This run uses the IHP SG13G2 PDK with a modified .lib file. The gates' delay, capacitance and power values were changed, so the results differ from those of the original IHP SG13G2. The other PDK files (.lef, .gds, wire RC) are unchanged.

**config.mk**
```make
export PLATFORM = ihp-sg13g2
export DESIGN_NAME = tw_cpu_gen
export DESIGN_NICKNAME = d
export VERILOG_FILES = /design/src/rtl/tw_cpu_gen.sv
export SDC_FILE = /design/constraint.sdc
export NUM_CORES = 1
export LEC_CHECK = 0
export BUFFER_PORTS_ARGS = -buffer_cell sg13g2_buf_2
export CAP_MARGIN = 20
export CORE_UTILIZATION = 56
export CTS_CLUSTER_DIAMETER = 50
export DETAILED_ROUTE_END_ITERATION = 6
export LIB_FILES = /design/modified/sg13g2_stdcell_typ_1p20V_25C.lib
export PLACE_DENSITY = 0.76
export SLEW_MARGIN = 40
export SYNTH_ARGS = -nofsm -noshare
export SYNTH_HDL_FRONTEND = slang
export SYNTH_SLANG_ARGS = --single-unit
```
**constraint.sdc**
```tcl
create_clock -name clock -period 2.15 [get_ports clock]
set_input_delay 0.1075 -clock clock [delete_from_list [all_inputs] [get_ports clock]]
set_output_delay 0.1075 -clock clock [all_outputs]
set_load 0.01 [all_outputs]
```
**src/rtl/tw_cpu_gen.sv**
```systemverilog
// Parametrised TW accumulator core: banked user/priv A/B/C, precise traps, terminal HALT.
// Build option: define TW_IRQ_EN to enable the external interrupt and its pending latch.
module tw_cpu_gen #(
  parameter int DATA_W = 4,
  parameter int ADDR_W = 4,
  parameter int MODE_W = 2
) (
  input  logic                     clock,
  input  logic                     reset,
  output logic [MODE_W+ADDR_W-1:0] addr,
  input  logic [DATA_W+3:0]        data,
  input  logic [DATA_W-1:0]        in,
  output logic [DATA_W-1:0]        out,
  input  logic                     irq,
  output logic [1:0]               cause,
  output logic                     halted
);

  localparam logic [MODE_W-1:0] MODE_USER = '0;
  localparam logic [MODE_W-1:0] MODE_PRIV = MODE_W'(1);
  localparam logic [1:0] CAUSE_SWI = 2'd1;
  localparam logic [1:0] CAUSE_EXC = 2'd2;
  localparam logic [1:0] CAUSE_IRQ = 2'd3;

  typedef enum logic {ST_RUN, ST_HALT} state_t;

  state_t                     state_q, state_d;
  logic [MODE_W+ADDR_W-1:0]   addr_q, addr_d;
  logic [DATA_W-1:0]          out_q, out_d;
  logic [1:0]                 cause_q, cause_d;
  logic [ADDR_W-1:0]          saved_ip_q, saved_ip_d;
  logic [DATA_W-1:0]          a_q [2];
  logic [DATA_W-1:0]          a_d [2];
  logic [DATA_W-1:0]          b_q [2];
  logic [DATA_W-1:0]          b_d [2];
  logic                       c_q [2];
  logic                       c_d [2];

  logic [3:0]        opcode;
  logic [DATA_W-1:0] imm;
  logic [MODE_W-1:0] mode;
  logic [ADDR_W-1:0] pc, pc_inc, target;
  logic              priv;
  logic              non_imm, is_jump, jump_taken, imm_hi, seq_next, illegal;
  logic [DATA_W:0]   sum_a, sum_b;
  logic              irq_take;

  assign opcode = data[DATA_W+3:DATA_W];
  assign imm    = data[DATA_W-1:0];
  assign mode   = addr_q[MODE_W+ADDR_W-1:ADDR_W];
  assign pc     = addr_q[ADDR_W-1:0];
  assign pc_inc = pc + ADDR_W'(1);
  assign target = imm[ADDR_W-1:0];
  assign priv   = |mode;

  assign sum_a = {1'b0, a_q[priv]} + {1'b0, imm};
  assign sum_b = {1'b0, b_q[priv]} + {1'b0, imm};

  always_comb begin
    non_imm = 1'b0;
    case (opcode)
      4'h1, 4'h2, 4'h4, 4'h6, 4'h8, 4'h9, 4'hA, 4'hC, 4'hD: non_imm = 1'b1;
      default: non_imm = 1'b0;
    endcase
  end

  assign is_jump    = (opcode == 4'hE) || (opcode == 4'hF);
  assign jump_taken = (opcode == 4'hF) || ((opcode == 4'hE) && !c_q[priv]);
  assign imm_hi     = (imm >> ADDR_W) != '0;
  // Only sequential flow can run off the end of the address space; taken jumps and IRET cannot.
  assign seq_next   = !((is_jump && jump_taken) || ((opcode == 4'hD) && priv));
  assign illegal    = (non_imm && (imm != '0)) ||
                      ((opcode == 4'hC) && !priv) ||
                      (is_jump && imm_hi) ||
                      (seq_next && (&pc));

`ifdef TW_IRQ_EN
  logic irq_pend_q, irq_pend_d;
  assign irq_take = (state_q == ST_RUN) && !priv && (irq || irq_pend_q);
`else
  logic unused_irq;
  assign unused_irq = irq;
  assign irq_take   = 1'b0;
`endif

  always_comb begin
    state_d    = state_q;
    addr_d     = addr_q;
    out_d      = out_q;
    cause_d    = cause_q;
    saved_ip_d = saved_ip_q;
    for (int i = 0; i < 2; i++) begin
      a_d[i] = a_q[i];
      b_d[i] = b_q[i];
      c_d[i] = c_q[i];
    end
`ifdef TW_IRQ_EN
    irq_pend_d = irq_pend_q | irq;
`endif
    if (state_q == ST_RUN) begin
      addr_d = {mode, pc_inc};
      if (illegal) begin
        if (priv) begin
          state_d = ST_HALT;
          addr_d  = addr_q;
        end else begin
          saved_ip_d = pc;
          addr_d     = {MODE_PRIV, ADDR_W'(1)};
          cause_d    = CAUSE_EXC;
        end
      end else if ((opcode == 4'hD) && !priv) begin
        saved_ip_d = pc_inc;
        addr_d     = {MODE_PRIV, ADDR_W'(0)};
        cause_d    = CAUSE_SWI;
      end else if (irq_take) begin
        // The fetched instruction is discarded and re-fetched after IRET.
        saved_ip_d = pc;
        addr_d     = {MODE_PRIV, ADDR_W'(2)};
        cause_d    = CAUSE_IRQ;
`ifdef TW_IRQ_EN
        irq_pend_d = 1'b0;
`endif
      end else begin
        case (opcode)
          4'h0: begin
            a_d[priv] = sum_a[DATA_W-1:0];
            c_d[priv] = sum_a[DATA_W];
          end
          4'h1: a_d[priv] = b_q[priv];
          4'h2: a_d[priv] = in;
          4'h3: a_d[priv] = imm;
          4'h4: b_d[priv] = a_q[priv];
          4'h5: begin
            b_d[priv] = sum_b[DATA_W-1:0];
            c_d[priv] = sum_b[DATA_W];
          end
          4'h6: b_d[priv] = in;
          4'h7: b_d[priv] = imm;
          4'h9: out_d = b_q[priv];
          4'hB: out_d = imm;
          4'hC: begin
            a_d[0] = a_q[1];
            a_d[1] = a_q[0];
          end
          4'hD: addr_d = {MODE_USER, saved_ip_q};
          4'hE, 4'hF: if (jump_taken) addr_d = {mode, target};
          default: ;
        endcase
      end
    end
  end

  always_ff @(posedge clock or negedge reset) begin
    if (!reset) begin
      state_q    <= ST_RUN;
      addr_q     <= '0;
      out_q      <= '0;
      cause_q    <= '0;
      saved_ip_q <= '0;
      for (int i = 0; i < 2; i++) begin
        a_q[i] <= '0;
        b_q[i] <= '0;
        c_q[i] <= 1'b0;
      end
`ifdef TW_IRQ_EN
      irq_pend_q <= 1'b0;
`endif
    end else begin
      state_q    <= state_d;
      addr_q     <= addr_d;
      out_q      <= out_d;
      cause_q    <= cause_d;
      saved_ip_q <= saved_ip_d;
      for (int i = 0; i < 2; i++) begin
        a_q[i] <= a_d[i];
        b_q[i] <= b_d[i];
        c_q[i] <= c_d[i];
      end
`ifdef TW_IRQ_EN
      irq_pend_q <= irq_pend_d;
`endif
    end
  end

  assign addr   = addr_q;
  assign out    = out_q;
  assign cause  = cause_q;
  assign halted = (state_q == ST_HALT);

endmodule

```
**ihp-sg13g2_excerpts/config.mk**
```make
# From ihp-sg13g2/config.mk (excerpt)
# A value set with ?= is a default, which the design's own settings replace.
export DONT_USE_CELLS += \
sg13g2_lgcp_1 \
sg13g2_sighold \
sg13g2_slgcp_1 \
sg13g2_dfrbp_2
export MIN_ROUTING_LAYER    ?= Metal2
export MAX_ROUTING_LAYER    ?= Metal5
```
**ihp-sg13g2_excerpts/tech.lef**
```lef
# From ihp-sg13g2/lef/sg13g2_tech.lef (excerpt)
LAYER Metal2
  TYPE ROUTING ;
  DIRECTION VERTICAL ;
  PITCH 0.48 ;
  WIDTH 0.20 ;
END Metal2
LAYER Metal3
  TYPE ROUTING ;
  DIRECTION HORIZONTAL ;
  PITCH 0.42 ;
  WIDTH 0.20 ;
END Metal3
LAYER Metal4
  TYPE ROUTING ;
  DIRECTION VERTICAL ;
  PITCH 0.48 ;
  WIDTH 0.20 ;
END Metal4
LAYER Metal5
  TYPE ROUTING ;
  DIRECTION HORIZONTAL ;
  PITCH 0.42 ;
  WIDTH 0.20 ;
END Metal5
# From ihp-sg13g2/lef/sg13g2_stdcell.lef (excerpt)
SITE CoreSite
  CLASS CORE ;
  SIZE 0.48 BY 3.78 ;
END CoreSite
```
**ihp-sg13g2_excerpts/setRC.tcl**
```tcl
# From ihp-sg13g2/setRC.tcl (excerpt)
# Resistance in kohm and capacitance in pF, per um of wire. Final timing uses extracted values instead.
set_layer_rc -layer Metal2 -resistance 2.53519E-03 -capacitance 1.69121E-04
set_layer_rc -layer Metal3 -resistance 1.54329E-03 -capacitance 1.82832E-04
set_layer_rc -layer Metal4 -resistance 6.31424E-04 -capacitance 1.66454E-04
set_layer_rc -layer Metal5 -resistance 6.84051E-04 -capacitance 8.57431E-05
set_wire_rc -signal -resistance 2.07259E-03 -capacitance 1.73072E-04
set_wire_rc -clock -resistance 2.48603E-03 -capacitance 1.44812E-04
```
**ihp-sg13g2_excerpts/modified/cells.lib**
```liberty
/* modified .lib: these are not the original PDK's values */
/* Excerpt of the modified library that the flow read. Cells: for some kinds of gate, the type with
   the most total area after synthesis (run 1). Some cells of the worst setup path after synthesis
   (run 1) are included. Some of that path's arcs have their delay table, with only the index points
   near the path's slews and loads. Where several tables fit an arc's edges, the slowest sets its
   delay; tables that set no delay on this path are left out. Further tables are examples, with
   their first few index points only. Everything else is left out. */
/* /design/modified/sg13g2_stdcell_typ_1p20V_25C.lib (modified) */
library (sg13g2_stdcell_typ_1p20V_25C) {
  delay_model : table_lookup;
  capacitive_load_unit (1,pf);
  leakage_power_unit : "1pW";
  time_unit : "1ns";
  voltage_unit : "1V";
  nom_voltage : 1.2;
  power_lut_template (POWER_7x7ds1) {
    variable_1 : input_transition_time;
    variable_2 : total_output_net_capacitance;
  }
  lu_table_template (TIMING_DELAY_7x7ds1) {
    variable_1 : input_net_transition;
    variable_2 : total_output_net_capacitance;
  }
  power_lut_template (passive_POWER_7x1ds1) {
    variable_1 : input_transition_time;
  }
  cell (sg13g2_a221oi_1) {
    area : 14.5152;
    cell_leakage_power : 315.712;
    pin (Y) {
      direction : "output";
      function : "!((A1*A2)+(B1*B2)+C1)";
      timing () {
        related_pin : "A1";
        timing_sense : negative_unate;
        timing_type : combinational;
        cell_rise (TIMING_DELAY_7x7ds1) {
          index_1 ("0.0186, 0.0966, 0.174");
          index_2 ("0.001, 0.0234, 0.039");
          values ( \
            "0.120673, 0.347305, 0.502761", \
            "0.152705, 0.381714, 0.537556", \
            "0.174936, 0.407651, 0.563824" \
          );
        }
      }
    }
    pin (A1) {
      direction : "input";
      capacitance : 0.00243257;
    }
    pin (A2) {
      direction : "input";
      capacitance : 0.00246203;
    }
    pin (B1) {
      direction : "input";
      capacitance : 0.00239811;
    }
    pin (B2) {
      direction : "input";
      capacitance : 0.00247688;
    }
    pin (C1) {
      direction : "input";
      capacitance : 0.00234184;
    }
  }
  cell (sg13g2_and2_1) {
    area : 9.072;
    cell_leakage_power : 206.415;
    pin (X) {
      direction : "output";
      function : "(A*B)";
    }
    pin (A) {
      direction : "input";
      capacitance : 0.00251713;
    }
    pin (B) {
      direction : "input";
      capacitance : 0.00251076;
    }
  }
  cell (sg13g2_and4_1) {
    area : 14.5152;
    pin (X) {
      direction : "output";
      function : "(A*B*C*D)";
      timing () {
        related_pin : "A";
        timing_sense : positive_unate;
        timing_type : combinational;
        cell_fall (TIMING_DELAY_7x7ds1) {
          index_1 ("0.0186, 0.0966");
          index_2 ("0.001, 0.0234, 0.039");
          values ( \
            "0.0934116, 0.177185, 0.228395", \
            "0.145947, 0.231629, 0.283068" \
          );
        }
      }
    }
    pin (A) {
      direction : "input";
      capacitance : 0.00234607;
    }
    pin (B) {
      direction : "input";
      capacitance : 0.00247083;
    }
    pin (C) {
      direction : "input";
      capacitance : 0.00246628;
    }
    pin (D) {
      direction : "input";
      capacitance : 0.00247416;
    }
  }
  cell (sg13g2_buf_1) {
    area : 7.2576;
    cell_leakage_power : 167.682;
    pin (X) {
      direction : "output";
      function : "A";
    }
    pin (A) {
      direction : "input";
      capacitance : 0.00196915;
    }
  }
  cell (sg13g2_buf_8) {
    area : 23.5872;
    pin (X) {
      direction : "output";
      function : "A";
      timing () {
        related_pin : "A";
        timing_sense : positive_unate;
        timing_type : combinational;
        cell_rise (TIMING_DELAY_7x7ds1) {
          index_1 ("0.0186, 0.0966");
          index_2 ("0.001, 0.1872");
          values ( \
            "0.0508421, 0.117127", \
            "0.0852474, 0.152602" \
          );
        }
      }
    }
    pin (A) {
      direction : "input";
      capacitance : 0.00745223;
    }
  }
  cell (sg13g2_dfrbpq_1) {
    area : 48.9888;
    cell_leakage_power : 1281.4;
    pin (Q) {
      direction : "output";
      function : "IQ";
      timing () {
        related_pin : "CLK";
        timing_sense : non_unate;
        timing_type : rising_edge;
        cell_rise (TIMING_DELAY_7x7ds1) {
          index_1 ("0.0186, 0.0966, 0.174");
          index_2 ("0.001, 0.0234");
          values ( \
            "0.165691, 0.234849", \
            "0.205516, 0.275284", \
            "0.232725, 0.302365" \
          );
        }
      }
    }
    pin (CLK) {
      direction : "input";
      capacitance : 0.00324053;
      internal_power () {
        rise_power (passive_POWER_7x1ds1) {
          index_1 ("0.0186, 0.0966");
          values ( \
            "0.0112677, 0.0108737" \
          );
        }
      }
    }
    pin (D) {
      direction : "input";
      capacitance : 0.00166096;
    }
    pin (RESET_B) {
      direction : "input";
      capacitance : 0.00595139;
    }
    ff (IQ,IQN) {
      clear : "RESET_B'";
      clocked_on : "CLK";
      next_state : "D";
    }
  }
  cell (sg13g2_inv_1) {
    area : 5.4432;
    cell_leakage_power : 146.167;
    pin (Y) {
      direction : "output";
      function : "!(A)";
    }
    pin (A) {
      direction : "input";
      capacitance : 0.0029248;
    }
  }
  cell (sg13g2_inv_2) {
    area : 7.2576;
    pin (Y) {
      direction : "output";
      function : "!(A)";
      timing () {
        related_pin : "A";
        timing_sense : negative_unate;
        timing_type : combinational;
        cell_fall (TIMING_DELAY_7x7ds1) {
          index_1 ("0.0186, 0.0966");
          index_2 ("0.001, 0.0468");
          values ( \
            "0.018341, 0.0759669", \
            "0.0362712, 0.124284" \
          );
        }
      }
    }
    pin (A) {
      direction : "input";
      capacitance : 0.00578838;
    }
  }
  cell (sg13g2_mux2_1) {
    area : 18.144;
    cell_leakage_power : 564.116;
    pin (X) {
      direction : "output";
      function : "(!S*A0)+(S*A1)";
      timing () {
        related_pin : "S";
        timing_sense : negative_unate;
        timing_type : combinational;
        when : "(A0 * !A1)";
        cell_fall (TIMING_DELAY_7x7ds1) {
          index_1 ("0.0186, 0.0966");
          index_2 ("0.001, 0.0234");
          values ( \
            "0.174645, 0.257902", \
            "0.21671, 0.299876" \
          );
        }
      }
      internal_power () {
        related_pin : "S";
        rise_power (POWER_7x7ds1) {
          index_1 ("0.0186, 0.0966, 0.174");
          index_2 ("0.001, 0.0234");
          values ( \
            "0.0122536, 0.0127674", \
            "0.0121303, 0.0126181", \
            "0.0120882, 0.0124804" \
          );
        }
      }
    }
    pin (A0) {
      direction : "input";
      capacitance : 0.00300299;
    }
    pin (A1) {
      direction : "input";
      capacitance : 0.00311538;
    }
    pin (S) {
      direction : "input";
      capacitance : 0.00545433;
    }
  }
  cell (sg13g2_nand2_1) {
    area : 7.2576;
    cell_leakage_power : 225.05;
    pin (Y) {
      direction : "output";
      function : "!(A*B)";
      timing () {
        related_pin : "A";
        timing_sense : negative_unate;
        timing_type : combinational;
        cell_rise (TIMING_DELAY_7x7ds1) {
          index_1 ("0.0186, 0.0966, 0.174");
          index_2 ("0.001, 0.0234, 0.039");
          values ( \
            "0.0240811, 0.0920719, 0.137902", \
            "0.0463279, 0.137284, 0.184748", \
            "0.0574301, 0.173106, 0.22624" \
          );
        }
      }
    }
    pin (A) {
      direction : "input";
      capacitance : 0.00320338;
    }
    pin (B) {
      direction : "input";
      capacitance : 0.00330571;
    }
  }
  cell (sg13g2_nor2_1) {
    area : 7.2576;
    cell_leakage_power : 134.336;
    pin (Y) {
      direction : "output";
      function : "!(A+B)";
      timing () {
        related_pin : "A";
        timing_sense : negative_unate;
        timing_type : combinational;
        cell_rise (TIMING_DELAY_7x7ds1) {
          index_1 ("0.0186, 0.0966, 0.174");
          index_2 ("0.001, 0.0234");
          values ( \
            "0.0616634, 0.254188", \
            "0.0964476, 0.299939", \
            "0.115348, 0.339858" \
          );
        }
      }
    }
    pin (A) {
      direction : "input";
      capacitance : 0.00285824;
    }
    pin (B) {
      direction : "input";
      capacitance : 0.00274392;
    }
  }
  cell (sg13g2_o21ai_1) {
    area : 9.072;
    cell_leakage_power : 219.087;
    pin (Y) {
      direction : "output";
      function : "!((A1+A2)*B1)";
      timing () {
        related_pin : "A2";
        timing_sense : negative_unate;
        timing_type : combinational;
        cell_rise (TIMING_DELAY_7x7ds1) {
          index_1 ("0.0186, 0.0966");
          index_2 ("0.001, 0.0234");
          values ( \
            "0.0754441, 0.27911", \
            "0.113388, 0.32507" \
          );
        }
      }
      internal_power () {
        related_pin : "B1";
        rise_power (POWER_7x7ds1) {
          index_1 ("0.0186, 0.0966");
          index_2 ("0.001, 0.0234");
          values ( \
            "0.00153626, 0.00200214", \
            "0.00139714, 0.00178803" \
          );
        }
      }
    }
    pin (A1) {
      direction : "input";
      capacitance : 0.0032704;
    }
    pin (A2) {
      direction : "input";
      capacitance : 0.00324038;
    }
    pin (B1) {
      direction : "input";
      capacitance : 0.00311334;
    }
  }
  cell (sg13g2_or3_1) {
    area : 12.7008;
    cell_leakage_power : 296.273;
    pin (X) {
      direction : "output";
      function : "(A+B+C)";
      timing () {
        related_pin : "A";
        timing_sense : positive_unate;
        timing_type : combinational;
        cell_rise (TIMING_DELAY_7x7ds1) {
          index_1 ("0.0186, 0.0966, 0.174");
          index_2 ("0.001, 0.0234");
          values ( \
            "0.0968346, 0.198296", \
            "0.158163, 0.260215", \
            "0.199858, 0.303549" \
          );
        }
      }
    }
    pin (A) {
      direction : "input";
      capacitance : 0.002698;
    }
    pin (B) {
      direction : "input";
      capacitance : 0.00262874;
    }
    pin (C) {
      direction : "input";
      capacitance : 0.0024992;
    }
  }
  cell (sg13g2_tielo) {
    area : 7.2576;
    cell_leakage_power : 94.8707;
    pin (L_LO) {
      direction : "output";
      function : "0";
    }
  }
  cell (sg13g2_xnor2_1) {
    area : 14.5152;
    cell_leakage_power : 297.994;
    pin (Y) {
      direction : "output";
      function : "!(A^B)";
      timing () {
        related_pin : "A";
        timing_sense : non_unate;
        timing_type : combinational;
        cell_rise (TIMING_DELAY_7x7ds1) {
          index_1 ("0.0186, 0.0966, 0.174");
          index_2 ("0.001, 0.0234");
          values ( \
            "0.069083, 0.236747", \
            "0.104061, 0.2776", \
            "0.12579, 0.312886" \
          );
        }
      }
    }
    pin (A) {
      direction : "input";
      capacitance : 0.00466609;
    }
    pin (B) {
      direction : "input";
      capacitance : 0.0042233;
    }
  }
}
```
Results with the modified .lib:
* Word-level counts from Yosys, hierarchy flattened
Memories as Yosys holds them, arrays and structs flattened. Index checks and enable logic that the tools add are counted.
Word-level totals: flip-flop bits (word level) 35, memory bits (read-only) 16, input port bits 15, word-level logic and storage cells 112, memories 1
Operators by class: add/subtract/negate cells 3, order comparisons 2, equality and inequality tests 15, multiplexer cells 41, bitwise logic cells 4, reduce and logical (&&, ||, !) cells 34
Memories:
- (name not given) | words 16, width 1, read ports 1, clocked after Yosys merged registers in 0, write ports 0, line 61 | case (opcode)
Operators with widths (count):
- $bwmux W8 | 8
- $mux W4 | 11
- $pmux W8 S5 | 1
- $pmux W8 S4 | 1
- $eq A4 B4 Y1 const B | 6
- $reduce_and A4 Y1 | 6
- $mux W6 | 3
- $eq A4 B3 Y1 const B | 4
- $pmux W6 S2 | 1
- $add A4 B4 Y5 | 2
- $eq A4 B2 Y1 const B | 2
- $logic_and A1 B1 Y1 | 8
- $pmux W4 S2 | 1
- $reduce_bool A4 Y1 | 2
- $mux W1 | 7
- $mux W2 | 3
- $reduce_bool A2 Y1 | 3
- $logic_or A1 B1 Y1 | 5
- $reduce_bool A5 Y1 | 1
- $add A4 B1 Y4 const B | 1
- $bwmux W2 | 2
- $demux W4 S1 | 1
- $eq A4 B1 Y1 const B | 1
- $logic_not A4 Y1 | 1
- 13 further kinds | 18

* Depth between registers and ports, before layout
Gate-level depths: netlist (run 1).
depth after elaboration 15, gate-level depth with buffers 10

* Least setup slack after synthesis (run 1)
No wires, ideal clock.
path kind register -> register, start point reg addr_q[4], in the netlist addr[4], end point reg out_q[0], in the netlist out[0], setup time 133 ps, arrival time 1507 ps, required time 2017 ps, setup slack 510 ps, stages on the path, launching flop included 10, path buffers 3, clock period less this slack 1640 ps, path through dfrbpq_1 buf_2 inv_2 and4_1 o21ai_1 and4_1 buf_8 and3_1 buf_8 mux2_1
Between the ends: cells in the longest elaborated chain, start to end 15
Ends and longest elaborated chain:
- from (decl) | line 28 | logic [MODE_W+ADDR_W-1:0] addr_q, addr_d;
- from (signal assigned) | line 170 | addr_q <= addr_d;
- $reduce_or A2 Y1 * | line 54 | assign priv = |mode;
- $not A1 Y2 (not written as such) | line 68, 139
- $mux W1 (not written as such) (3 in a row) | line 68 | assign jump_taken = (opcode == 4'hF) || ((opcode == 4'hE) && !c_q[priv]);
- $logic_not A1 Y1 | line 68
- $logic_and A1 B1 Y1 | line 68
- $logic_or A1 B1 Y1 | line 68
- $logic_and A1 B1 Y1 | line 71 | assign seq_next = !((is_jump && jump_taken) || ((opcode == 4'hD) && priv));
- $logic_or A1 B1 Y1 | line 71
- $logic_not A1 Y1 | line 71
- $logic_and A1 B1 Y1 | line 75 | (seq_next && (&pc));
- $logic_or A1 B1 Y1 | line 74 | (is_jump && imm_hi) ||
- $not A1 Y1 (no line)
- $reduce_and A4 Y1 (no line)
- to (signal assigned) | line 171 | out_q <= out_d;
- to (decl) | line 29 | logic [DATA_W-1:0] out_q, out_d;
Every way passes the cells marked *; elsewhere a longest branch is shown, timed or not. The select of a mux whose other input is x is not followed. A chain may end at the register's enable or synchronous reset.

* Worst setup path in the final report (run 1)
start point reg addr_q[4], in the netlist addr[4], end point reg a_q[3] (netlist bit)
Between the ends: cells in the longest elaborated chain, start to end 15
Ends and longest elaborated chain:
- $reduce_or A2 Y1 * | line 54
- parallel branches: the longest is 14 deep, another holds $add A4 B4 Y5
- to (signal, indexed assignment) | line 175 | a_q[i] <= a_d[i];
- to (decl) | line 32 | logic [DATA_W-1:0] a_q [2];
Every way passes the cells marked *. The select of a mux whose other input is x is not followed.

* The excerpt's cells in the synthesized netlist (run 1)
Instances and area:
- dfrbpq_1 | count 34, area of all instances 1665.6 um2
- o21ai_1 | count 50, area of all instances 453.6 um2
- mux2_1 | count 20, area of all instances 362.9 um2
- nand2_1 | count 49, area of all instances 355.6 um2
- nor2_1 | count 40, area of all instances 290.3 um2
- a221oi_1 | count 18, area of all instances 261.3 um2
- buf_1 | count 24, area of all instances 174.2 um2
- and2_1 | count 16, area of all instances 145.2 um2
- xnor2_1 | count 10, area of all instances 145.2 um2
- buf_8 | count 4, area of all instances 94.3 um2
- inv_1 | count 16, area of all instances 87.1 um2
- or3_1 | count 3, area of all instances 38.1 um2
- and4_1 | count 2, area of all instances 29.0 um2
- inv_2 | count 1, area of all instances 7.3 um2
- tielo | count 1, area of all instances 7.3 um2
- types not in the excerpt (21) | count 153, area of all instances 1661.1 um2
- all cells | count 441, area of all instances 5778.0 um2

* Cell delays on the worst setup path before layout (run 1)
No wires, ideal clock.
Launch: path kind register -> register, clock arrival at the launching flip-flop 0.0000 ns
Arcs:
- dfrbpq_1 | arc CLK->Q, transitions rise->rise, input transition 0.0000 ns, fanout 2, load capacitance 0.0123 pF, arc delay 0.1911 ns, output arrival 0.1911 ns
- buf_2 | arc A->X, transitions rise->rise, input transition 0.0642 ns, fanout 6, load capacitance 0.0200 pF, arc delay 0.0977 ns, output arrival 0.2887 ns
- inv_2 | arc A->Y, transitions rise->fall, input transition 0.0485 ns, fanout 9, load capacitance 0.0236 pF, arc delay 0.0593 ns, output arrival 0.3481 ns
- and4_1 | arc A->X, transitions fall->fall, input transition 0.0489 ns, fanout 1, load capacitance 0.0031 pF, arc delay 0.1216 ns, output arrival 0.4696 ns
- o21ai_1 | arc A2->Y, transitions fall->rise, input transition 0.0364 ns, fanout 4, load capacitance 0.0111 pF, arc delay 0.1764 ns, output arrival 0.6460 ns
- and4_1 | arc C->X, transitions rise->rise, input transition 0.1879 ns, fanout 1, load capacitance 0.0076 pF, arc delay 0.3139 ns, output arrival 0.9599 ns
- buf_8 | arc A->X, transitions rise->rise, input transition 0.0855 ns, fanout 10, load capacitance 0.0359 pF, arc delay 0.0930 ns, output arrival 1.0529 ns
- and3_1 | arc C->X, transitions rise->rise, input transition 0.0310 ns, fanout 1, load capacitance 0.0076 pF, arc delay 0.1907 ns, output arrival 1.2436 ns
- buf_8 | arc A->X, transitions rise->rise, input transition 0.0753 ns, fanout 4, load capacitance 0.0220 pF, arc delay 0.0834 ns, output arrival 1.3270 ns
- mux2_1 | arc S->X, transitions rise->fall, input transition 0.0246 ns, fanout 1, load capacitance 0.0017 pF, arc delay 0.1804 ns, output arrival 1.5075 ns
End of the path: arrival time 1.5075 ns, required time 2.0172 ns, setup slack 0.5097 ns

Results with the modified .lib:
==> summary.txt, run 1 <==
Yosys
  • YS warnings: 1
  • Netlist cell types: 36
  • #FFs+latches synth: 34
  • Syn_nets: 456
  • Post-synth top flop: dfrbpq_1
  • Syn_area_per_cell: 13.1 um2
  • Register area share after synthesis: 28.8%
  • Synth Cell Area: 5780 um2
  • Synthesized instance count: 441

Timing
  • Worst-case clock skew: 0.00338 ns
  • Final period utilization: 92.5%
  • Setup TNS: 0 ns
  • Final setup viols: 0
  • RSZ-0062 raised after global routing: false
  • Fin. Hold Viols: 0
  • Period minus WS final: 1.99 ns
  • Worst slew pin tran: 0.367 ns
  • Slew Limit Headroom: 85.3%
  • F_max: 503 MHz
  • Fin. max-slew vios: 0
  • Hold slack: 0.0909 ns
  • Max-fanout violation count: 0
  • Final setup margin: 0.162 ns

Setup path
  • Most frequent CP cell: nand3_1
  • R2R Path End: a_q[3]$_DFFE_PN0P_
  • Max stage delay on crit path: 0.42 ns
  • WP buf/inv: 2
  • Crit path DAT: 2.06 ns
  • Critical path type: reg2reg
  • Slowest stage cell, crit path: and3_1
  • CP top delay family: simple AND/OR/NAND/NOR gates
  • CP Capture Point: a_q[3]$_DFFE_PN0P_
  • Required @ worst endpoint: 2.22 ns
  • Worst r2r path cells: 8
  • Crit path capture type: flip-flop
  • CP startpoint: addr[4]$_DFFE_PN0P_
  • CP Max Fanout: 8
  • Worst setup SP type: flip-flop
  • Register-to-register setup slack: 0.16 ns
  • Worst path depth: 8
  • Crit-path cells: inv_2 > and4_1 > o21ai_1 > and3_1 > nand3_1 > buf_1 > or3_1 > nand3_1
  • Reg2reg start: addr[4]$_DFFE_PN0P_

GRT
  • Vias in the first global route: 3257
  • Total GRT Usage: 9.22%
  • Largest net degree at the start of global routing: 9
  • Gr ovfl total: 0
  • Initial antenna violation count: 0
  • Global-route wire length before repair: 19300 um

Clock tree
  • Clk sinks: 34
  • Worst skew pair latency: 0.20 ns
  • CTS tree: built
  • Max clock buf depth: 2
  • Clock-pin transition on the worst setup and hold timing paths: 0.04 ns
  • Max H-tree Level: 3
  • CTS-repair resized insts: 0
  • Hold_buf cts: 0
  • CTS buffer count: 9
  • Root buffer cell: buf_4
  • Setup Fix Bufs, Post-CTS: 0

Flow run
  • # Max-Cap Violations: 0

Routing
  • Via count: 3244
  • Iteration-0 DRC Markers: 309
  • Routed Wire Length: 12100 um
  • 1st-pass router iterations: 4
  • Residual DRC: 0
  • WL/cell: 25.4 um
  • Routed Antenna Nets: 0
  • Post-DR vias/cell: 6.83

Run status
  • Status: finished, final reports clean

Power
  • Clock group share of total power: 35.5%
  • P_sw: 250 uW
  • PwrDens: 260 nW/um2
  • Comb power frac: 9.7%
  • Tot Pwr: 1.56 mW
  • Pint: 1.31 mW
  • Switching share of power: 16.1%
  • P_leak: 480 nW
  • Peak supply drop: 0.00403 V
  • Register share of total power: 54.8%

Floorplan
  • Die Area: 18700 um2
  • Io pins: 28
  • Initial Util: 58.1%
  • TAP cells: 0
  • Core ar.: 9950 um2
  • Die width: 137 um
  • Rows: 26
  • Chip height: 137 um

Placement
  • IO buf count: 25
  • Placed insts: 460
  • RePlAce Congestion: 0.488
  • DPL Wire Length: 9490 um
  • DP Worst Slack: 0.139 ns
  • Dpl cell area: 5770 um2

Final layout
  • Fill count: 544
  • Area Overhead vs Synth: 3.67%
  • N_diodes: 0
  • Area of the multi-input gates: 3490 um2
  • Post-route cell area: 5990 um2
  • Fin nets: 486
  • Share of cells above drive strength 1: 10.5%
  • Register area: 1670 um2
  • Final Non-Filler Cells: 475
  • Finished Core Util: 60.2%

Min path
  • Worst min path class: in2async
==> flip-flops by register name, summed over array words and instances, names as in the netlist <==
signal      count
cause           2
a_q             8
c_q             2
out             4
addr            5
saved_ip_q      4
halted          1
b_q             8
==> layer usage <==
layer	routed length (um)	track usage (%)	vias to the layer above
Metal4	609	0.0253	2
Metal1	-	-	1628
Metal3	5560	15.0	112
Metal2	5880	22.7	1502
Metal5	15	0	-
==> worst min path at each step <==
stage               startpoint                   end  slack [ns]  depth (start not counted)
finish                   reset  cause[0]$_DFFE_PN0P_        0.09                          1
global route             reset  cause[0]$_DFFE_PN0P_        0.06                          1
CTS                      reset  cause[0]$_DFFE_PN0P_        0.08                          1
detailed placement       reset  cause[0]$_DFFE_PN0P_        0.30                          1
global placement         reset  cause[1]$_DFFE_PN0P_        0.29                          1
floorplan                reset    a_q[0]$_DFFE_PN0P_        0.21                          0
==> cell type report <==
cell class	count	area share [%]
inverters	17	1.57
tie cells	1	0.121
multi-input cells	343	58.2
clock buffers	15	3.63
repair buffers	65	8.63
flip-flops and latches	34	27.8
==> power groups by stage <==
stage | logic [mW] | registers (mW) | clock network, mW
floorplan | 0.117 | 0.862 | 0
detailed placement | 0.147 | 0.861 | 0
finish | 0.151 | 0.852 | 0.553
global route | 0.164 | 0.851 | 0.591
CTS | 0.148 | 0.852 | 0.560
global placement | 0.146 | 0.861 | 0
==> synthesized netlist by cell type, drive strengths merged, types with 12 or more instances <==
cell	number	area, um2
a21o	14	178
a21oi	19	172
a221oi	18	261
a22oi	23	250
and2	17	156
buf	46	523
dfrbpq	34	1670
inv	17	94.3
mux2	20	363
nand2	52	388
nand3	16	145
nor2	42	312
nor2b	12	109
nor3	12	109
o21ai	50	454
==> cells in the final DEF, fill, tap and decap left out <==
| master | synthesis | final |
|---|---|---|
| a21o_1 | 14 | 14 |
| a21oi_1 | 19 | 19 |
| a221oi_1 | 18 | 18 |
| a22oi_1 | 23 | 23 |
| and2_1 | 16 | 16 |
| and2_2 | 1 | 1 |
| and3_1 | 4 | 4 |
| and4_1 | 2 | 2 |
| buf_1 | 24 | 40 |
| buf_2 | 7 | 25 |
| buf_4 | 10 | 15 |
| dfrbpq_1 | 34 | 34 |
| inv_1 | 16 | 16 |
| inv_2 | 1 | 1 |
| mux2_1 | 20 | 20 |
| nand2_1 | 49 | 49 |
| nand2_2 | 3 | 3 |
| nand2b_1 | 10 | 10 |
| nand3_1 | 16 | 16 |
| nand3b_1 | 3 | 3 |
| nand4_1 | 3 | 3 |
| nor2_1 | 40 | 40 |
| nor2_2 | 2 | 2 |
| nor2b_1 | 12 | 12 |
| nor3_1 | 12 | 12 |
| nor4_1 | 3 | 3 |
| nor4_2 | 2 | 2 |
| o21ai_1 | 50 | 50 |
| or2_1 | 4 | 4 |
| or2_2 | 1 | 1 |
| or3_1 | 3 | 3 |
| tielo | 1 | 1 |
| xnor2_1 | 10 | 10 |
| xor2_1 | 3 | 3 |
==> worst register-to-register path, stage by stage (launching register included) <==
cell	delay [ns]
dfrbpq_1	0.25
inv_2	0.13
and4_1	0.16
o21ai_1	0.22
and3_1	0.42
nand3_1	0.20
buf_1	0.16
or3_1	0.26
nand3_1	0.06
==> kinds of logic after synthesis <==
logic type                share of synthesized area [%]
AOI/OAI and AO/OA                                  22.8
xor gates and xnor gates                           3.27
buffers and inverters                              10.7
DFF                                                28.8
muxes                                              6.28
other                                             0.126
and+or+nand+nor                                    28.1
Note: power is estimated with default switching activity, not from simulation.
==> run 2: changes to the inputs <==
- MAX_ROUTING_LAYER: default -> Metal4
Results with the modified .lib:
==> run 2 against run 1 <==
Against the previous run: sequential power hardly changed; worst setup slack worse by 0.0016 ns; total power is essentially flat; sequential cell count did not move; routed wire length shrank 0.24%; worst hold slack is essentially flat; design area is the same; global-route usage increased by 3.6 points; sequential share of layout area did not move.
==> summary.txt, run 2 (synthesized netlist as in run 1, its figures left out) <==
Routing
  • 1st-pass router iterations: 4 (unchanged)
  • Residual DRC: 0 (unchanged)
  • Via count: 3209 (was 3244)
  • Iteration-0 DRC Markers: 250 (was 309)
  • Routed Wire Length: 12000 um (was 12100 um)
  • WL/cell: 25.3 um (was 25.4 um)
  • Routed Antenna Nets: 0 (unchanged)
  • Post-DR vias/cell: 6.76 (was 6.83)

Final layout
  • Most common cell after layout, fill and taps aside: o21ai_1 (unchanged)
  • Area Overhead vs Synth: 3.67% (unchanged)
  • Most frequent cells in the layout: o21ai_1, nand2_1, nor2_1, buf_1, dfrbpq_1 (unchanged)
  • Fill count: 544 (unchanged)
  • N_diodes: 0 (unchanged)
  • Register area: 1670 um2 (unchanged)
  • Share of cells above drive strength 1: 10.5% (unchanged)
  • Finished Core Util: 60.2% (unchanged)
  • Post-route cell area: 5990 um2 (unchanged)
  • Fin nets: 486 (unchanged)
  • Final Non-Filler Cells: 475 (unchanged)
  • Area of the multi-input gates: 3490 um2 (unchanged)

Clock tree
  • Setup Fix Bufs, Post-CTS: 0 (unchanged)
  • CTS tree: built (unchanged)
  • Clock-pin transition on the worst setup and hold timing paths: 0.04 ns (about the same)
  • CTS buffer count: 9 (unchanged)
  • Clk sinks: 34 (unchanged)
  • Max H-tree Level: 3 (unchanged)
  • Hold_buf cts: 0 (unchanged)
  • Root buffer cell: buf_4 (unchanged)
  • Worst skew pair latency: 0.20 ns (about the same)
  • Max clock buf depth: 2 (unchanged)
  • CTS-repair resized insts: 0 (unchanged)

Setup path
  • Most frequent CP cell: nand3_1 (unchanged)
  • CP Max Fanout: 8 (unchanged)
  • Crit path capture type: flip-flop (unchanged)
  • Slowest stage cell, crit path: and3_1 (unchanged)
  • CP startpoint: addr[4]$_DFFE_PN0P_ (unchanged)
  • CP top delay family: simple AND/OR/NAND/NOR gates (unchanged)
  • Worst setup SP type: flip-flop (unchanged)
  • Reg2reg start: addr[4]$_DFFE_PN0P_ (unchanged)
  • Required @ worst endpoint: 2.22 ns (about the same)
  • Critical path type: reg2reg (unchanged)
  • Crit-path cells: inv_2 > and4_1 > o21ai_1 > and3_1 > nand3_1 > buf_1 > or3_1 > nand3_1 (unchanged)
  • WP buf/inv: 2 (unchanged)
  • Max stage delay on crit path: 0.42 ns (about the same)
  • Crit path DAT: 2.06 ns (about the same)

Timing
  • Fin. Hold Viols: 0 (unchanged)
  • Hold slack: 0.0906 ns (was 0.0909 ns)
  • F_max: 503 MHz (about the same)
  • Final setup viols: 0 (unchanged)
  • Slew Limit Headroom: 84.3% (was 85.3%)
  • Worst-case clock skew: 0.00255 ns (was 0.00338 ns)
  • Final period utilization: 92.5% (about the same)
  • Worst slew pin tran: 0.393 ns (was 0.367 ns)
  • RSZ-0062 raised after global routing: false (unchanged)
  • Fin. max-slew vios: 0 (unchanged)
  • Period minus WS final: 1.99 ns (about the same)
  • Final setup margin: 0.161 ns (was 0.162 ns)
  • Setup TNS: 0 ns (unchanged)
  • Max-fanout violation count: 0 (unchanged)

GRT
  • Largest net degree at the start of global routing: 9 (unchanged)
  • Total GRT Usage: 12.8% (was 9.22%)
  • Gr ovfl total: 0 (unchanged)
  • Global-route wire length before repair: 19300 um (about the same)
  • Vias in the first global route: 3287 (was 3257)
  • Initial antenna violation count: 0 (unchanged)

Power
  • P_leak: 480 nW (unchanged)
  • PwrDens: 260 nW/um2 (about the same)
  • Peak supply drop: 0.00404 V (was 0.00403 V)
  • Tot Pwr: 1.56 mW (about the same)

Run status
  • Status: finished, final reports clean (unchanged)

Flow run
  • # Max-Cap Violations: 0 (unchanged)

Placement
  • DPL Wire Length: 9490 um (unchanged)
  • Placed insts: 460 (unchanged)
  • DP Worst Slack: 0.139 ns (unchanged)
  • RePlAce Congestion: 0.600 (was 0.488)
  • Dpl cell area: 5770 um2 (unchanged)
  • IO buf count: 25 (unchanged)

Floorplan
  • Die width: 137 um (unchanged)
  • Rows: 26 (unchanged)
  • Chip height: 137 um (unchanged)
  • Core ar.: 9950 um2 (unchanged)
  • Die Area: 18700 um2 (unchanged)
  • TAP cells: 0 (unchanged)
  • Initial Util: 58.1% (unchanged)
  • Io pins: 28 (unchanged)

Min path
  • Worst min path class: in2async (unchanged)
-- run 2: layout make-up --
type	count	share of cell area [%]
multi-input combinational	343	58.2
sequential	34	27.8
timing repair buffer	65	8.63
clock buffer	15	3.63
inverter	17	1.57
tie	1	0.121
-- run 2: final timing paths --
path,end,slack [ns],depth (start not counted)
max,a_q[3]$_DFFE_PN0P_,0.16,8
min,cause[0]$_DFFE_PN0P_,0.09,1
max reg2reg,a_q[3]$_DFFE_PN0P_,0.16,8
min reg2reg,cause[0]$_DFFE_PN0P_,0.32,2
max in group asynchronous,b_q[0]$_DFFE_PN0P_,1.54,3
min in group clock,addr[0]$_DFFE_PN0P_,0.31,4
-- run 2: per-layer routing --
layer	wire length [um]	global-route usage, %
Metal3	5500	15.0
Metal4	709	0.0253
Metal5	0	-
Metal2	5820	22.6
-- run 2: report_power, final --
group / switching, mW / internal (mW)
registers: 0.000101 / 0.852
clock network: 0.161 / 0.393
logic: 0.0894 / 0.0611
total: 0.250 / 1.31
-- run 2: worst register-to-register path: cells and delay by family, from the launching register on --
family | cells | stage delay (ns)
and+or+nand+nor | 5 | 1.12
buffers and inverters | 2 | 0.30
DFF | 1 | 0.25
AOI/OAI and AO/OA | 1 | 0.21
==> run 3: changes to the inputs <==
- ABC_AREA: default -> 1
- GPL_TIMING_DRIVEN: default -> 0
Results with the modified .lib:
==> run 3 against run 2 <==
Against the previous run: clock skew up 0.0061 ns; die area down 3.5%; sequential power up 34%; final cell count up 15%; first-iteration DRC count up 20%; count of clock-buffer cells in the layout unchanged; non-clock buffer count down 8.
==> summary.txt, run 3 <==
Flow run
  • # Max-Cap Violations: 0 (unchanged)

Power
  • Clock group share of total power: 22.3% (was 35.6%)
  • Tot Pwr: 2.62 mW (was 1.56 mW)
  • Switching share of power: 29.8% (was 16.1%)
  • Pint: 1.84 mW (was 1.31 mW)
  • PwrDens: 431 nW/um2 (was 260 nW/um2)
  • Register share of total power: 43.4% (was 54.8%)
  • Comb power frac: 34.3% (was 9.7%)
  • Peak supply drop: 0.00621 V (was 0.00404 V)
  • P_sw: 781 uW (was 250 uW)
  • P_leak: 420 nW (was 480 nW)

Timing
  • Hold slack: 0.209 ns (was 0.0906 ns)
  • Period minus WS final: 1.94 ns (was 1.99 ns)
  • Worst slew pin tran: 0.471 ns (was 0.393 ns)
  • Final setup viols: 0 (unchanged)
  • F_max: 516 MHz (was 503 MHz)
  • Setup TNS: 0 ns (unchanged)
  • Max-fanout violation count: 0 (unchanged)
  • Fin. max-slew vios: 0 (unchanged)
  • Worst-case clock skew: 0.00863 ns (was 0.00255 ns)
  • Slew Limit Headroom: 81.2% (was 84.3%)
  • RSZ-0062 raised after global routing: false (unchanged)
  • Fin. Hold Viols: 0 (unchanged)
  • Final period utilization: 90.2% (was 92.5%)

Setup path
  • CP top delay family: buffers and inverters (was simple AND/OR/NAND/NOR gates)
  • Crit path DAT: 2.01 ns (was 2.06 ns)
  • Critical path type: reg2reg (unchanged)
  • Max stage delay on crit path: 0.20 ns (was 0.42 ns)
  • Slowest stage cell, crit path: dfrbpq_1 (was and3_1)
  • WP buf/inv: 7 (was 2)
  • Required @ worst endpoint: 2.23 ns (was 2.22 ns)
  • CP Max Fanout: 8 (unchanged)
  • Worst setup SP type: flip-flop (unchanged)
  • Crit path capture type: flip-flop (unchanged)
  • Most frequent CP cell: buf_1 (was nand3_1)
  • Crit-path cells: buf_2 > buf_1 > buf_2 > buf_1 > buf_1 > buf_1 > buf_1 > nand2_1 > a21oi_1 > nor3_1 > o21ai_1 > nand2_1 > nand2_1 (was inv_2 > and4_1 > o21ai_1 > and3_1 > nand3_1 > buf_1 > or3_1 > nand3_1)

Clock tree
  • CTS buffer count: 9 (unchanged)
  • Max clock buf depth: 2 (unchanged)
  • Root buffer cell: buf_4 (unchanged)
  • Max H-tree Level: 3 (unchanged)
  • Worst skew pair latency: 0.21 ns (was 0.20 ns)
  • Clock-pin transition on the worst setup and hold timing paths: 0.04 ns (about the same)
  • CTS tree: built (unchanged)
  • Clk sinks: 34 (unchanged)
  • Hold_buf cts: 0 (unchanged)

Routing
  • Via count: 3398 (was 3209)
  • Iteration-0 DRC Markers: 299 (was 250)
  • Routed Antenna Nets: 0 (unchanged)
  • WL Metal3: 5730 um (was 5500 um)
  • Residual DRC: 0 (unchanged)
  • WL/cell: 23.2 um (was 25.3 um)
  • Metal4 routed WL: 971 um (was 709 um)
  • Routed Wire Length: 12700 um (was 12000 um)
  • Metal2 WL: 5960 um (was 5820 um)
  • 1st-pass router iterations: 4 (unchanged)
  • Post-DR vias/cell: 6.22 (was 6.76)

Floorplan
  • Core ar.: 9340 um2 (was 9950 um2)
  • Die width: 134 um (was 137 um)
  • Die Area: 18000 um2 (was 18700 um2)
  • Initial Util: 59.0% (was 58.1%)
  • Chip height: 134 um (was 137 um)
  • Io pins: 28 (unchanged)
  • TAP cells: 0 (unchanged)
  • Rows: 25 (was 26)

GRT
  • Global-route wire length before repair: 20000 um (was 19300 um)
  • Initial antenna violation count: 0 (unchanged)
  • Vias in the first global route: 3370 (was 3287)
  • Largest net degree at the start of global routing: 9 (unchanged)
  • Gr ovfl total: 0 (unchanged)
  • Total GRT Usage: 13.6% (was 12.8%)

Yosys
  • Synth top area share: 30.2% (was 28.8%)
  • Synth Cell Area: 5510 um2 (was 5780 um2)
  • Largest cells by area after synthesis: dfrbpq_1, nand2_1, o21ai_1 (was dfrbpq_1, o21ai_1, mux2_1)
  • Netlist cell types: 29 (was 36)
  • Synthesized instance count: 489 (was 441)
  • Post-synth top flop: dfrbpq_1 (unchanged)
  • Synth area leader: dfrbpq_1 (unchanged)
  • Synth top cells by count: nand2_1, inv_1, o21ai_1, a21oi_1, dfrbpq_1 (was o21ai_1, nand2_1, nor2_1, dfrbpq_1, buf_1)
  • Most common cell in the synthesized netlist: nand2_1 (was o21ai_1)
  • Register area share after synthesis: 30.2% (was 28.8%)
  • Syn_area_per_cell: 11.3 um2 (was 13.1 um2)
  • Syn_nets: 504 (was 456)
  • YS warnings: 1 (unchanged)
  • #FFs+latches synth: 34 (unchanged)

Final layout
  • Share of cells above drive strength 1: 11.7% (was 10.5%)
  • Most frequent cells in the layout: nand2_1, inv_1, o21ai_1 (was o21ai_1, nand2_1, nor2_1, buf_1, dfrbpq_1)
  • Most common cell after layout, fill and taps aside: nand2_1 (was o21ai_1)
  • Area Overhead vs Synth: 10.5% (was 3.67%)
  • N_diodes: 0 (unchanged)
  • Fin nets: 557 (was 486)
  • Fill count: 523 (was 544)

Min path
  • Worst min path class: in2async (unchanged)

Run status
  • Status: finished, final reports clean (unchanged)

Placement
  • IO buf count: 21 (was 25)
  • RePlAce Congestion: 0.626 (was 0.600)
  • DPL Wire Length: 10000 um (was 9490 um)
==> run 3: cell count changes after synthesis, moves of 7 or more <==
| cell | change |
|---|---|
| nor2_1 | -22 |
| buf_4 | -10 |
| nor2b_1 | -7 |
| nor3_1 | -7 |
| inv_1 | +59 |
| a22oi_1 | -23 |
| nand3_1 | +13 |
| mux2_1 | -20 |
| and2_1 | -16 |
| nand2_1 | +89 |
| a21oi_1 | +26 |
| a221oi_1 | -15 |
| buf_1 | -12 |
==> run 3: final cells by class <==
| type | count | area [um2] | share of cell area (%) |
|---|---|---|---|
| Timing Repair Buffer | 42 | 348 | 5.72 |
| Sequential cell | 34 | 1670 | 27.4 |
| Inverter | 81 | 486 | 7.99 |
| Buffer | 15 | 165 | 2.71 |
| Tie cell | 1 | 7.26 | 0.119 |
| Multi-Input combinational cell | 358 | 3200 | 52.5 |
| Clock buffer | 15 | 218 | 3.58 |
==> run 3: metal layers <==
layer	track usage, %	part of all wire, %
Metal2	23.4	47
Metal3	16.0	45
Metal4	0.678	7.7
Metal5	-	0
==> run 3: path summary, 6_finish.rpt <==
path                                     startpoint  depth (start not counted)                  to  slack [ns]
worst min register to register   c_q[0]$_DFFE_PN0P_                          2  c_q[0]$_DFFE_PN0P_        0.31
worst max-delay path            addr[4]$_DFFE_PN0P_                         13  a_q[1]$_DFFE_PN0P_        0.21
min in group clock                          data[4]                          5  b_q[7]$_DFFE_PN0P_        0.31
worst min-delay path                          reset                          2  a_q[6]$_DFFE_PN0P_        0.21
worst max register to register  addr[4]$_DFFE_PN0P_                         13  a_q[1]$_DFFE_PN0P_        0.21
max in group asynchronous                     reset                          3  a_q[7]$_DFFE_PN0P_        1.66
==> run 3: worst reg2reg max path, stage delays in order (launching register included) <==
cell,delay (ns)
dfrbpq_1,0.20
buf_2,0.11
buf_1,0.13
buf_2,0.16
buf_1,0.12
buf_1,0.19
buf_1,0.14
buf_1,0.19
nand2_1,0.13
a21oi_1,0.12
nor3_1,0.10
o21ai_1,0.09
nand2_1,0.09
nand2_1,0.04
==> run 3: timing repair <==
| item | 4_1_cts | 5_1_grt |
|---|---|---|
| setup buffers | 0 | 4 |
| resized for setup | 0 | 2 |
| setup endpoints to repair | 0 | 8 |
==> run 3: kinds of logic (layout without fill, tap and decap cells) <==
group | Yosys count | after routing | share of synthesized area [%]
AOI/OAI and AO/OA | 109 | 109 | 19.3
xor gates and xnor gates | 14 | 14 | 3.69
buffers and inverters | 96 | 153 | 11.8
DFF | 34 | 34 | 30.2
other | 1 | 1 | 0.132
and+or+nand+nor | 235 | 235 | 34.8
==> run 3: power by group through the flow <==
stage	registers (mW)	clock network (mW)	logic, mW
after floorplan	1.13	0	0.623
after global routing	1.15	0.619	0.986
after global placement	1.14	0	0.825
after detailed placement	1.15	0	0.873
final	1.14	0.585	0.901
after CTS	1.14	0.588	0.879
==> run 3: through the flow <==
step | setup WS, ns | util (%) | std cells | instance area [um2]
3_5_place_dp | 0.167 | 62.3 | 527 | 5820
2_1_floorplan | 0.748 | - | 489 | 5510
3_3_place_gp | 0.368 | 61.0 | 510 | 5700
4_1_cts | 0.142 | 64.6 | 542 | 6040
5_1_grt | 0.0786 | 65.1 | 546 | 6090
6_report | 0.211 | 65.1 | 546 | 6090
